## src/rtl/uart_pkg.sv

```systemverilog
// Shared UART definitions: FSM state encoding, oversampling constants and
// the baud divider calculation. The transmitter reuses this package.
package uart_pkg;

  localparam int unsigned OVERSAMPLE = 16;
  localparam int unsigned SAMPLE_MID = 8;

  typedef enum logic [2:0] {
    IDLE,
    START,
    DATA,
    PARITY,
    STOP,
    WAIT_HIGH
  } state_t;

  // Clocks per oversample tick, rounded to nearest, never below 1.
  function automatic int unsigned calc_div(input int unsigned clk_freq,
                                           input int unsigned baud,
                                           input int unsigned os);
    int unsigned d;
    d = (clk_freq + (baud * os) / 2) / (baud * os);
    if (d < 1) d = 1;
    return d;
  endfunction

endpackage

```

## src/rtl/uart_baud_tick.sv

```systemverilog
// Oversample tick generator: one-cycle tick every DIV clocks, restartable
// so that tick phase aligns to a detected start edge.
module uart_baud_tick #(
  parameter int unsigned DIV = 1
) (
  input  logic clk,
  input  logic rst_n,
  input  logic restart,
  output logic tick
);

  localparam int unsigned W = (DIV > 1) ? $clog2(DIV) : 1;

  logic [W-1:0] cnt;

  assign tick = (cnt == W'(DIV - 1));

  // Free-running divider, cleared on restart and after each tick.
  always_ff @(posedge clk or negedge rst_n) begin
    if (!rst_n) begin
      cnt <= '0;
    end else if (restart || tick) begin
      cnt <= '0;
    end else begin
      cnt <= cnt + W'(1);
    end
  end

endmodule

```

## src/rtl/uart_rx_os.sv

```systemverilog
// 16x oversampling UART receiver with 2-FF input synchroniser, 3-sample
// majority vote, false-start rejection and framing-error reporting.
// Optional even parity bit enabled by defining UART_PARITY_EN.
module uart_rx_os #(
  parameter int unsigned CLK_FREQ   = 50_000_000,
  parameter int unsigned BAUD       = 115200,
  parameter int unsigned OVERSAMPLE = 16
) (
  input  logic       i_Clk,
  input  logic       i_Rst,
  input  logic       i_Rx,
  output logic       o_fDone,
  output logic [7:0] o_Data,
  output logic       o_fErr,
  output logic       o_fBusy
);

  import uart_pkg::*;

  localparam int unsigned DIV = calc_div(CLK_FREQ, BAUD, OVERSAMPLE);

  localparam logic [3:0] T_EARLY = 4'(SAMPLE_MID - 1);
  localparam logic [3:0] T_MID   = 4'(SAMPLE_MID);
  localparam logic [3:0] T_LATE  = 4'(SAMPLE_MID + 1);
  localparam logic [3:0] T_LAST  = 4'(OVERSAMPLE - 1);

  logic       rx_meta, rx_sync;
  logic       tick, restart;
  logic       maj;

  state_t     state, state_nxt;
  logic [3:0] tick_cnt, tick_cnt_nxt;
  logic [2:0] bit_idx, bit_idx_nxt;
  logic [7:0] shift, shift_nxt;
  logic       s_early, s_early_nxt;
  logic       s_mid, s_mid_nxt;
  logic       vote, vote_nxt;
  logic [7:0] data_q, data_nxt;
  logic       done_q, done_nxt;
  logic       err_q, err_nxt;
`ifdef UART_PARITY_EN
  logic       par_err, par_err_nxt;
`endif

  uart_baud_tick #(
    .DIV(DIV)
  ) u_tick (
    .clk     (i_Clk),
    .rst_n   (i_Rst),
    .restart (restart),
    .tick    (tick)
  );

  // Input synchroniser; resets to the idle (high) line level.
  always_ff @(posedge i_Clk or negedge i_Rst) begin
    if (!i_Rst) begin
      rx_meta <= '1;
      rx_sync <= '1;
    end else begin
      rx_meta <= i_Rx;
      rx_sync <= rx_meta;
    end
  end

  // Majority of the two stored early samples and the live late sample.
  assign maj = (s_early & s_mid) | (s_early & rx_sync) | (s_mid & rx_sync);

  // State and datapath registers.
  always_ff @(posedge i_Clk or negedge i_Rst) begin
    if (!i_Rst) begin
      state    <= IDLE;
      tick_cnt <= '0;
      bit_idx  <= '0;
      shift    <= '0;
      s_early  <= '0;
      s_mid    <= '0;
      vote     <= '0;
      data_q   <= '0;
      done_q   <= '0;
      err_q    <= '0;
`ifdef UART_PARITY_EN
      par_err  <= '0;
`endif
    end else begin
      state    <= state_nxt;
      tick_cnt <= tick_cnt_nxt;
      bit_idx  <= bit_idx_nxt;
      shift    <= shift_nxt;
      s_early  <= s_early_nxt;
      s_mid    <= s_mid_nxt;
      vote     <= vote_nxt;
      data_q   <= data_nxt;
      done_q   <= done_nxt;
      err_q    <= err_nxt;
`ifdef UART_PARITY_EN
      par_err  <= par_err_nxt;
`endif
    end
  end

  // Next-state and output decode. Start detection counts as tick 0 of the
  // start bit, so the counter is loaded with 1 and the divider restarted.
  always_comb begin
    state_nxt    = state;
    tick_cnt_nxt = tick_cnt;
    bit_idx_nxt  = bit_idx;
    shift_nxt    = shift;
    s_early_nxt  = s_early;
    s_mid_nxt    = s_mid;
    vote_nxt     = vote;
    data_nxt     = data_q;
    done_nxt     = 1'b0;
    err_nxt      = 1'b0;
    restart      = 1'b0;
`ifdef UART_PARITY_EN
    par_err_nxt  = par_err;
`endif

    unique case (state)
      IDLE: begin
        if (!rx_sync) begin
          state_nxt    = START;
          tick_cnt_nxt = 4'd1;
          bit_idx_nxt  = '0;
          restart      = 1'b1;
`ifdef UART_PARITY_EN
          par_err_nxt  = 1'b0;
`endif
        end
      end

      WAIT_HIGH: begin
        if (tick) begin
          if (!rx_sync) begin
            tick_cnt_nxt = '0;
          end else if (tick_cnt == T_LAST) begin
            tick_cnt_nxt = '0;
            state_nxt    = IDLE;
          end else begin
            tick_cnt_nxt = tick_cnt + 4'd1;
          end
        end
      end

      default: begin
        if (tick) begin
          tick_cnt_nxt = tick_cnt + 4'd1;
          if (tick_cnt == T_EARLY) s_early_nxt = rx_sync;
          if (tick_cnt == T_MID)   s_mid_nxt   = rx_sync;
          if (tick_cnt == T_LATE)  vote_nxt    = maj;

          case (state)
            START: begin
              if (tick_cnt == T_LAST) begin
                state_nxt = vote ? IDLE : DATA;
              end
            end

            DATA: begin
              if (tick_cnt == T_LATE) begin
                shift_nxt = {maj, shift[7:1]};
              end
              if (tick_cnt == T_LAST) begin
                if (bit_idx == 3'd7) begin
`ifdef UART_PARITY_EN
                  state_nxt = PARITY;
`else
                  state_nxt = STOP;
`endif
                end else begin
                  bit_idx_nxt = bit_idx + 3'd1;
                end
              end
            end

`ifdef UART_PARITY_EN
            PARITY: begin
              if (tick_cnt == T_LATE) begin
                par_err_nxt = (maj != ^shift);
              end
              if (tick_cnt == T_LAST) begin
                state_nxt = STOP;
              end
            end
`endif

            STOP: begin
              if (tick_cnt == T_LATE) begin
`ifdef UART_PARITY_EN
                if (maj && !par_err) begin
`else
                if (maj) begin
`endif
                  data_nxt     = shift;
                  done_nxt     = 1'b1;
                  state_nxt    = IDLE;
                  tick_cnt_nxt = '0;
                end else begin
                  err_nxt      = 1'b1;
                  state_nxt    = WAIT_HIGH;
                  tick_cnt_nxt = '0;
                end
              end
            end

            default: begin
            end
          endcase
        end
      end
    endcase
  end

  assign o_fDone = done_q;
  assign o_fErr  = err_q;
  assign o_Data  = data_q;
  assign o_fBusy = (state != IDLE);

endmodule
```

## config.mk

```make
export PLATFORM = ihp-sg13g2
export DESIGN_NAME = uart_rx_os
export DESIGN_NICKNAME = d
export VERILOG_FILES = /design/src/rtl/uart_pkg.sv /design/src/rtl/uart_baud_tick.sv /design/src/rtl/uart_rx_os.sv
export SDC_FILE = /design/constraint.sdc
export NUM_CORES = 1
export LEC_CHECK = 0
export BUFFER_PORTS_ARGS = -buffer_cell sg13g2_buf_2
export CELL_PAD_IN_SITES_DETAIL_PLACEMENT = 2
export CELL_PAD_IN_SITES_GLOBAL_PLACEMENT = 2
export CORE_UTILIZATION = 37
export CTS_BUF_LIST = sg13g2_buf_2
export CTS_CLUSTER_DIAMETER = 200
export DETAILED_ROUTE_END_ITERATION = 16
export GPL_TIMING_DRIVEN = 0
export MAX_ROUTING_LAYER = Metal4
export PLACE_DENSITY = 0.74
export SKIP_CTS_REPAIR_TIMING = 1
export SYNTH_ARGS = -nofsm -noshare
export SYNTH_HDL_FRONTEND = slang
export SYNTH_SLANG_ARGS = --single-unit
```

## constraint.sdc

```tcl
create_clock -name i_Clk -period 1.4 [get_ports i_Clk]
set_clock_uncertainty 0.1 [all_clocks]
set_input_delay 0.21 -clock i_Clk [delete_from_list [all_inputs] [get_ports i_Clk]]
set_output_delay 0.21 -clock i_Clk [all_outputs]
set_load 0.01 [all_outputs]
```

==> flow_metrics.tcl, run 1 <==
set metrics [dict create \
    status "complete, no violations" \
    period_share_pct 96.0 \
    worstHoldStart "rx_meta" \
    cts_tree "built" \
    clock_tree.buffer_depth 2 \
    hold-worst-slack_ns 0.108 \
    power.net_switching_w 0.000691 \
    max_stage_delay_ns 0.23 \
    power.share.combinational_pct 22.4 \
    grt_antenna_before_repair 0 \
    worst_hold_path_type "reg2reg" \
    route.vias.total 1395 \
    routed_via_density 6.40 \
    reg_to_reg_startpoint "state[2]" \
    fp.dieArea_um2 16600 \
    die_width_um 129 \
    p_leak_nw 305 \
    detail_route.first_pass.iterations 4 \
    post_route_cells_drive_above_1_share_pct 21.6 \
    crit_path_capture_type "register" \
    tapCellCount 0 \
    p_int_w 0.00211 \
    final.setup.tns_ns 0 \
    grt_pass1_wl_um 9530 \
    antenna_cells_inserted 0 \
    buffer_ports.inserted 13 \
    cts_root_buf "sg13g2_buf_2" \
    critical_path_class "reg2reg" \
    cell_variety_after_synth 29 \
    syn_nets 171 \
    synth_top_area_cell "sg13g2_dfrbpq_1" \
    worst_path_arrival_time_ns 1.40 \
    synthCells 168 \
    core_region_area_um2 8490 \
    drv_fanout 0 \
    cts_made_buffers 9 \
    kind_of_start_point_of_the_critical_path "register" \
    switching_share_pct 24.6 \
    fmaxAchievable_ghz 0.744 \
    worst_setup_hold_path_clk_slew_ns 0.07 \
    final_hold_viol_count 0 \
    post-route-drc-count 0 \
    htree_levels 3 \
    synth-seq-cells 38 \
    timing.slew.headroom_pct 88.2 \
    power.sequential.fraction_pct 64.3 \
    clock-sinks 38 \
    layout-area-overhead-vs-synth_pct 15.7 \
    totalWireLength_um 6290 \
    crit_path_cell_trace "buf_1 > buf_2 > nor2_1 > nand3_1 > nand2b_1 > a22oi_1 > o21ai_1" \
    initial_utilization_pct 38.5 \
    power.density_nw_per_um2 742 \
    ioPinCount 14 \
    utilization_pct 44.5 \
    startpoint "state[2]" \
    worst_pin_slew_ns 0.296 \
    syn-cell-area_um2 3270 \
    wire_per_inst_um 28.9 \
    timing.critical_path.required_ns 1.46 \
    num_rows 24 \
    drt_iter0_drc 74 \
    critical_path.slowest_cell "sg13g2_dfrbpq_1" \
    ant_nets 0 \
    finalSetupViolations 0 \
    dp_hpwl_um 4460 \
    final_period_minus_worst_setup_slack_ns 1.34 \
    grt_start_max_net_pins 9 \
    synth_top_cells_by_area "sg13g2_dfrbpq_1 57%, sg13g2_mux2_1 11%, sg13g2_o21ai_1 5.3%" \
    place_worst_setup_slack_ns -0.300 \
    grt_remaining_overflow 0 \
    slew_viol_final 0 \
    final_net_count 221 \
    gp_routability_congestion 0.553 \
    synth_top_cell_area_share_pct 57.0 \
    share_of_synthesized_area_occupied_by_flip_flops_and_latches_pct 57.0 \
    grt_pass1_vias 1480 \
    timing.max_cap.violations 0 \
    clk_latency_ns 0.26 \
    critPathMaxFanout 8 \
    grt_setup_unrepaired "true" \
    die_y_um 129 \
    gr-usage-all-layers_pct 7.40 \
    avgSynthCellArea_um2 19.5 \
    ys.flop_type "sg13g2_dfrbpq_1" \
    yosys_warnings 1 \
    clockPowerShare_pct 13.3 \
    ir_drop_worst_case_vdd_mv 4.63 \
    setup_ws_ns 0.0566 \
]
==> metrics by stage <==
step	cells	cell area, um2	power (W)
after floorplan	168	3270	0.00219
after global placement	181	3390	0.00228
after detailed placement	192	3470	0.00235
after CTS	203	3560	0.00273
after global routing	218	3780	0.00294
final	218	3780	0.00280
==> area by class of cell <==
cell class	instances	area (um2)
Timing Repair Buffer	40	405
Clock inverter	2	10.9
Clock buffer	9	81.6
Inverter	8	43.5
Multi-Input combinational cell	116	1320
Sequential cell	38	1870
Buffer	5	54.4
Fill cell	554	4710
==> power groups by stage <==
stage	registers [W]	clock network [W]	logic, W
floorplan	0.00178	0	0.000409
global placement	0.00180	0	0.000484
detailed placement	0.00181	0	0.000543
CTS	0.00178	0.000397	0.000547
global route	0.00182	0.000438	0.000689
finish	0.00180	0.000373	0.000629
==> Yosys cell counts (all sizes together), types with 4 or more instances <==
library cell	number
dfrbpq	38
mux2	19
o21ai	19
nor2	13
nand2	9
nand3	9
inv	8
a21oi	6
buf	6
nand2b	6
nand4	4
nor3	4
nor4	4
or3	4
==> cell usage in the layout (no fill, tap or decap), types with 4 or more instances in the layout <==
master / count
sg13g2_dfrbpq_1: 36
sg13g2_inv_1: 10
sg13g2_nand2b_1: 4
sg13g2_nand4_1: 4
sg13g2_nand2_1: 8
sg13g2_a21oi_1: 5
sg13g2_nor2_1: 13
sg13g2_buf_4: 5
sg13g2_buf_1: 19
sg13g2_mux2_1: 19
sg13g2_buf_2: 27
sg13g2_nand3_1: 9
sg13g2_o21ai_1: 19
==> worst max-delay path: cells and delay by family, from the launching register on <==
kind                   cells  cell delay (ns)
buffers and inverters      2             0.23
AO/OA/AOI/OAI              2             0.18
flip-flops                 1             0.23
AND/OR/NAND/NOR            3             0.50
==> logic make-up (layout without fill, tap and decap cells) <==
group,after synthesis,in the layout,share of synthesized area [%]
compound gates,28,28,7.94
xor+xnor,4,4,1.78
buf+inv,14,64,3.72
flops,38,38,57.0
mux,19,19,10.6
simple gates,65,65,19.0
==> registers in the layout, indices dropped and copies added (netlist names) <==
name	cells
o_fDone	1
shift	8
bit_idx	3
s_mid	1
tick_cnt	4
o_fErr	1
state	3
s_early	1
vote	1
u_tick.cnt	5
rx_meta	1
rx_sync	1
o_Data	8
==> worst paths after layout <==
| path | end | slack (ns) | cells after the start |
|---|---|---|---|
| min | rx_sync | 0.11 | 0 |
| max | bit_idx[1] | 0.06 | 7 |
| min reg2reg | rx_sync | 0.11 | 0 |
| min in group asynchronous | shift[7] | 0.16 | 2 |
| max in group asynchronous | u_tick.cnt[0] | 0.50 | 4 |
| max reg2reg | bit_idx[1] | 0.06 | 7 |
==> routing by layer <==
layer | track usage, % | share of wire [%] | up-vias | wire length [um]
Metal5 | - | 0 | - | 0
Metal4 | 0.0575 | 1.4 | 0 | 88
Metal3 | 7.77 | 40 | 20 | 2530
Metal2 | 14.2 | 58 | 656 | 3670
Metal1 | - | - | 719 | -
Note: power is estimated with default switching activity, not from simulation.
==> run 2, diff against run 1 <==
- PLACE_DENSITY: 0.74 -> 0.77
- clock period: 1.4 -> 1.2 ns (I/O delays scaled with it)
==> run 2 against run 1 <==
Compared with the run above: the run now ends with negative setup slack unresolved; wire length is 35% higher; critical path depth is 1 lower; combinational power is 76% higher.
==> flow_metrics.tcl, run 2 (synthesized netlist as in run 1, its figures left out) <==
set metrics [dict create \
    slew_viol_final 0 \
    drt_iter0_drc 79 \
    num_rows 24 \
    finish.instance_area_um2 4270 \
    power.density_nw_per_um2 861 \
    clock-sinks 38 \
    p_int_w 0.00267 \
    route.vias.total 1648 \
    final_period_minus_worst_setup_slack_ns 1.39 \
    final_net_count 261 \
    failing_checks "negative setup slack" \
    p_leak_nw 282 \
    initial_utilization_pct 38.5 \
    clockPowerShare_pct 12.0 \
    placed_cell_area_um2 3460 \
    tapCellCount 0 \
    wl_metal3_um 3210 \
    crit_path_capture_type "register" \
    status "finished with violations" \
    antenna_cells_inserted 0 \
    critical_path_class "reg2reg" \
    power.net_switching_w 0.00100 \
    ant_nets 0 \
    clock_tree.buffer_depth 2 \
    clk_latency_ns 0.26 \
    worst_hold_path_type "reg2reg" \
    cts_root_buf "sg13g2_buf_2" \
    totalWireLength_um 8490 \
    critical_path.slowest_cell "sg13g2_nor3_2" \
    dp_hpwl_um 4510 \
    routed_via_density 6.39 \
    wire_per_inst_um 32.9 \
    grt.metal2_usage_pct 14.5 \
    switching_share_pct 27.3 \
    worst_setup_hold_path_clk_slew_ns 0.06 \
    timing.max_cap.violations 0 \
    grt_remaining_overflow 0 \
    grt_setup_unrepaired "true" \
    buffer_ports.inserted 13 \
    timing.critical_path.required_ns 1.22 \
    utilization_pct 50.3 \
    drv_fanout 0 \
    layout_commonest_cell "sg13g2_buf_1" \
    grt_antenna_before_repair 0 \
    gr-usage-all-layers_pct 7.47 \
    gp_routability_congestion 0.559 \
    place_worst_setup_slack_ns -0.487 \
    p_total_w 0.00367 \
    ioPinCount 14 \
    power.share.combinational_pct 30.2 \
    grt_pass1_vias 1492 \
    fill_cells 542 \
    groute.layer.metal4.usage_pct 0.0575 \
    worst_pin_slew_ns 0.249 \
    worst_path_arrival_time_ns 1.41 \
    kind_of_start_point_of_the_critical_path "register" \
    fmaxAchievable_ghz 0.722 \
    die_y_um 129 \
    final_cell_mix "55 x sg13g2_buf_1, 30 x sg13g2_dfrbpq_1, 25 x sg13g2_buf_2" \
    max_stage_delay_ns 0.25 \
    post-route-drc-count 0 \
    layout-area-overhead-vs-synth_pct 30.6 \
    setup_ws_ns -0.186 \
    timing.slew.headroom_pct 90.1 \
    power.sequential.fraction_pct 57.8 \
    final.setup.tns_ns -3.88 \
    final_hold_viol_count 0 \
    period_share_pct 115 \
    critPathMaxFanout 5 \
    ir_drop_worst_case_vdd_mv 8.04 \
    detail_route.first_pass.iterations 4 \
    metal4_length_um 315 \
    die_width_um 129 \
    post_route_cells_drive_above_1_share_pct 26.0 \
    cts_made_buffers 9 \
    grt_start_max_net_pins 9 \
    grt_pass1_wl_um 9730 \
    finalSetupViolations 32 \
    core_region_area_um2 8490 \
    htree_levels 3 \
    groute.layer.metal3.usage_pct 7.74 \
    fp.dieArea_um2 16600 \
    gr-max-usage-layer "Metal2" \
    cts_tree "built" \
    crit_path_cell_trace "nand2b_2 > nor3_2 > buf_1 > a21oi_2 > or3_1 > o21ai_1" \
    routedLengthmetal2_um 4960 \
]
## run 2: final timing paths
path                          startpoint     endpoint  slack, ns  cells after the start
setup reg to reg           u_tick.cnt[2]  tick_cnt[3]      -0.19                      6
hold / removal                   rx_meta      rx_sync       0.11                      0
hold reg to reg                  rx_meta      rx_sync       0.11                      0
max in group asynchronous          i_Rst     shift[5]       0.42                      3
min in group asynchronous          i_Rst        s_mid       0.25                      2
setup / recovery           u_tick.cnt[2]  tick_cnt[3]      -0.19                      6
## run 2: metal layers
layer	vias to the layer above	share of wire (%)
Metal1	803	-
Metal3	52	38
Metal5	-	0
Metal4	0	3.7
Metal2	793	58
## run 2: cell type report
class | instances | area (um2) | share of cell area [%]
clock buffer | 9 | 81.6 | 1.91
multi-input combinational | 116 | 1360 | 31.8
sequential | 38 | 1880 | 43.9
inverter | 8 | 61.7 | 1.44
buffer | 4 | 79.8 | 1.87
timing repair buffer | 81 | 800 | 18.7
clock inverter | 2 | 10.9 | 0.255
## run 2: power by group through the flow
| stage | clock network [W] | registers [W] | logic (W) |
|---|---|---|---|
| final | 0.000441 | 0.00212 | 0.00111 |
| after global routing | 0.000508 | 0.00213 | 0.00118 |
| after CTS | 0.000445 | 0.00208 | 0.000649 |
| after detailed placement | 0 | 0.00211 | 0.000644 |
| after floorplan | 0 | 0.00207 | 0.000477 |
| after global placement | 0 | 0.00210 | 0.000564 |
## run 2: critical path: cells and delay by family (launching register included)
kind	cells	cell delay [ns]
compound gates	2	0.21
simple gates	3	0.59
buf+inv	1	0.15
flops	1	0.20
## run 2: per-stage QoR
stage / std cells / hold WS [ns]
floorplan: 168 / 0.0836
detailed placement: 191 / 0.0853
global placement: 181 / 0.0858
CTS: 202 / -0.0781
finish: 258 / 0.107
global route: 258 / 0.117
==> run 3, diff against run 2 <==
- ABC_AREA: not set -> 1
- CORE_UTILIZATION: 37 -> 36
- PLACE_DENSITY: 0.77 -> 0.79
==> run 3 against run 2 <==
Compared with the run above: the flow still finishes with violations (negative setup slack); clock power grew 2%; fmax grew 4.8%; synthesized area grew 0.28%; via count grew 1.3%; sequential power shrank 3%; synthesized cell count grew 25%; critical endpoint is now shift[3]; largest cell class unchanged; largest power group unchanged; highest routed layer unchanged.
==> flow_metrics.tcl, run 3 <==
set metrics [dict create \
    timing.critical_path.required_ns 1.22 \
    htree_levels 3 \
    antenna_cells_inserted 0 \
    syn-cell-area_um2 3280 \
    drv_fanout 0 \
    synth_top_cells_by_area "sg13g2_dfrbpq_1 57%, sg13g2_nand2_1 10%, sg13g2_o21ai_1 5.5%" \
    route.vias.total 1669 \
    gr-usage-all-layers_pct 7.15 \
    post-route-drc-count 0 \
    detail_route.first_pass.iterations 4 \
    hold-worst-slack_ns 0.102 \
    timing.slew.headroom_pct 90.0 \
    ioPinCount 14 \
    cts_made_buffers 9 \
    final_period_minus_worst_setup_slack_ns 1.32 \
    worst_setup_hold_path_clk_slew_ns 0.06 \
    worst_hold_path_type "reg2reg" \
    cts_root_buf "sg13g2_buf_2" \
    ys.flop_type "sg13g2_dfrbpq_1" \
    failing_checks "negative setup slack" \
    kind_of_start_point_of_the_critical_path "register" \
    grt_pass1_wl_um 9790 \
    wire_per_inst_um 26.7 \
    p_leak_nw 297 \
    worst_path_arrival_time_ns 1.34 \
    clock_tree.buffer_depth 2 \
    layout_commonest_cell "sg13g2_buf_1" \
    post_route_cells_drive_above_1_share_pct 26.5 \
    timing.max_cap.violations 0 \
    multi_input_area_um2 1270 \
    synthCells 210 \
    clk_latency_ns 0.26 \
    fp.dieArea_um2 17000 \
    post-synth-top-count-cell "sg13g2_nand2_1" \
    critPathMaxFanout 5 \
    routed_via_density 5.82 \
    yosys_warnings 1 \
    grt_setup_unrepaired "true" \
    die_y_um 130 \
    synthTopCellsByCount "46 x sg13g2_nand2_1, 38 x sg13g2_dfrbpq_1, 24 x sg13g2_inv_1, 23 x sg13g2_nor2_1, 20 x sg13g2_o21ai_1" \
    final_cell_mix "42 x sg13g2_buf_1, 41 x sg13g2_nand2_1, 30 x sg13g2_dfrbpq_1" \
    grt_antenna_before_repair 0 \
    status "finished with violations" \
    share_of_synthesized_area_occupied_by_flip_flops_and_latches_pct 56.8 \
    initial_utilization_pct 38.0 \
    clock-sinks 38 \
    ir_drop_worst_case_vdd_mv 8.58 \
    final_net_count 290 \
    core_region_area_um2 8620 \
    period_share_pct 110 \
    fmaxAchievable_ghz 0.757 \
    syn_nets 213 \
    final_hold_viol_count 0 \
    p_total_w 0.00347 \
    power.density_nw_per_um2 840 \
    drt_iter0_drc 82 \
    area.sequential_um2 1880 \
    grt_start_max_net_pins 9 \
    buffer_ports.inserted 13 \
    grt_pass1_vias 1585 \
    synth-seq-cells 38 \
    avgSynthCellArea_um2 15.6 \
    totalWireLength_um 7660 \
    worst_pin_slew_ns 0.251 \
    tapCellCount 0 \
    critical_path_class "reg2reg" \
    die_width_um 130 \
    layout-area-overhead-vs-synth_pct 26.1 \
    cell_variety_after_synth 22 \
    gp_routability_congestion 0.554 \
    synth_top_cell_area_share_pct 56.8 \
    crit_path_capture_type "register" \
    finalSetupViolations 24 \
    slew_viol_final 0 \
    num_rows 24 \
    synth_top_area_cell "sg13g2_dfrbpq_1" \
    fill_cells 569 \
    ant_nets 0 \
    grt_remaining_overflow 0 \
    cts_tree "built" \
    dp_hpwl_um 4430 \
    setup_ws_ns -0.122 \
]
-- run 3: logic make-up (layout without fill, tap and decap cells) --
| kind of cell | after synthesis | after routing | synth area share [%] |
|---|---|---|---|
| and+or+nand+nor | 112 | 112 | 28.4 |
| DFF | 38 | 38 | 56.8 |
| AOI/OAI and AO/OA | 30 | 30 | 8.41 |
| buffers and inverters | 29 | 106 | 5.98 |
| xor gates and xnor gates | 1 | 1 | 0.443 |
-- run 3: critical path, cell delays in order (launching register included) --
cell and delay [ns]:
sg13g2_dfrbpq_2 0.24, sg13g2_nor2_2 0.07, sg13g2_nand2_2 0.07, sg13g2_nand2_2 0.07
sg13g2_nor2_2 0.10, sg13g2_nand2_2 0.09, sg13g2_nor2_2 0.14, sg13g2_buf_1 0.12
sg13g2_buf_1 0.08, sg13g2_nand2_1 0.06, sg13g2_o21ai_1 0.05
-- run 3: worst paths after layout --
path	startpoint	endpoint	slack (ns)	depth (start not counted)
max	state[2]	shift[3]	-0.12	10
min	rx_meta	rx_sync	0.10	0
max reg2reg	state[2]	shift[3]	-0.12	10
min reg2reg	rx_meta	rx_sync	0.10	0
max in group asynchronous	i_Rst	s_early	0.46	3
min in group asynchronous	i_Rst	o_fDone	0.19	2
-- run 3: stage by stage --
stage	instances	TNS, ns	worst slack, ns	utilization [%]	area [um2]
5_1_grt	287	-3.56	-0.224	47.9	4130
4_1_cts	242	-4.72	-0.366	41.1	3550
2_1_floorplan	210	0	0.0763	-	3280
3_3_place_gp	223	-1.74	-0.140	39.4	3390
3_5_place_dp	231	-3.77	-0.312	40.0	3450
6_report	287	-1.22	-0.122	47.9	4130
-- run 3: layout make-up --
class | instances | area share [%]
plain buffers | 3 | 1.49
clock buffers | 9 | 1.98
clock inverters | 2 | 0.263
inverters | 26 | 3.73
multi-input cells | 143 | 30.8
flip-flops and latches | 38 | 45.4
repair buffers | 66 | 16.3
-- run 3: metal layers --
layer,vias to the layer above,track usage [%],wire [um]
Metal4,0,0,111
Metal1,855,-,-
Metal3,12,8.08,2930
Metal5,-,-,0
Metal2,802,13.0,4610
-- run 3: power by group --
| part | internal (W) | switching, W | total (W) |
|---|---|---|---|
| logic | 0.000409 | 0.000562 | 0.000970 |
| clock network | 0.000153 | 0.000296 | 0.000450 |
| registers | 0.00194 | 0.000109 | 0.00205 |
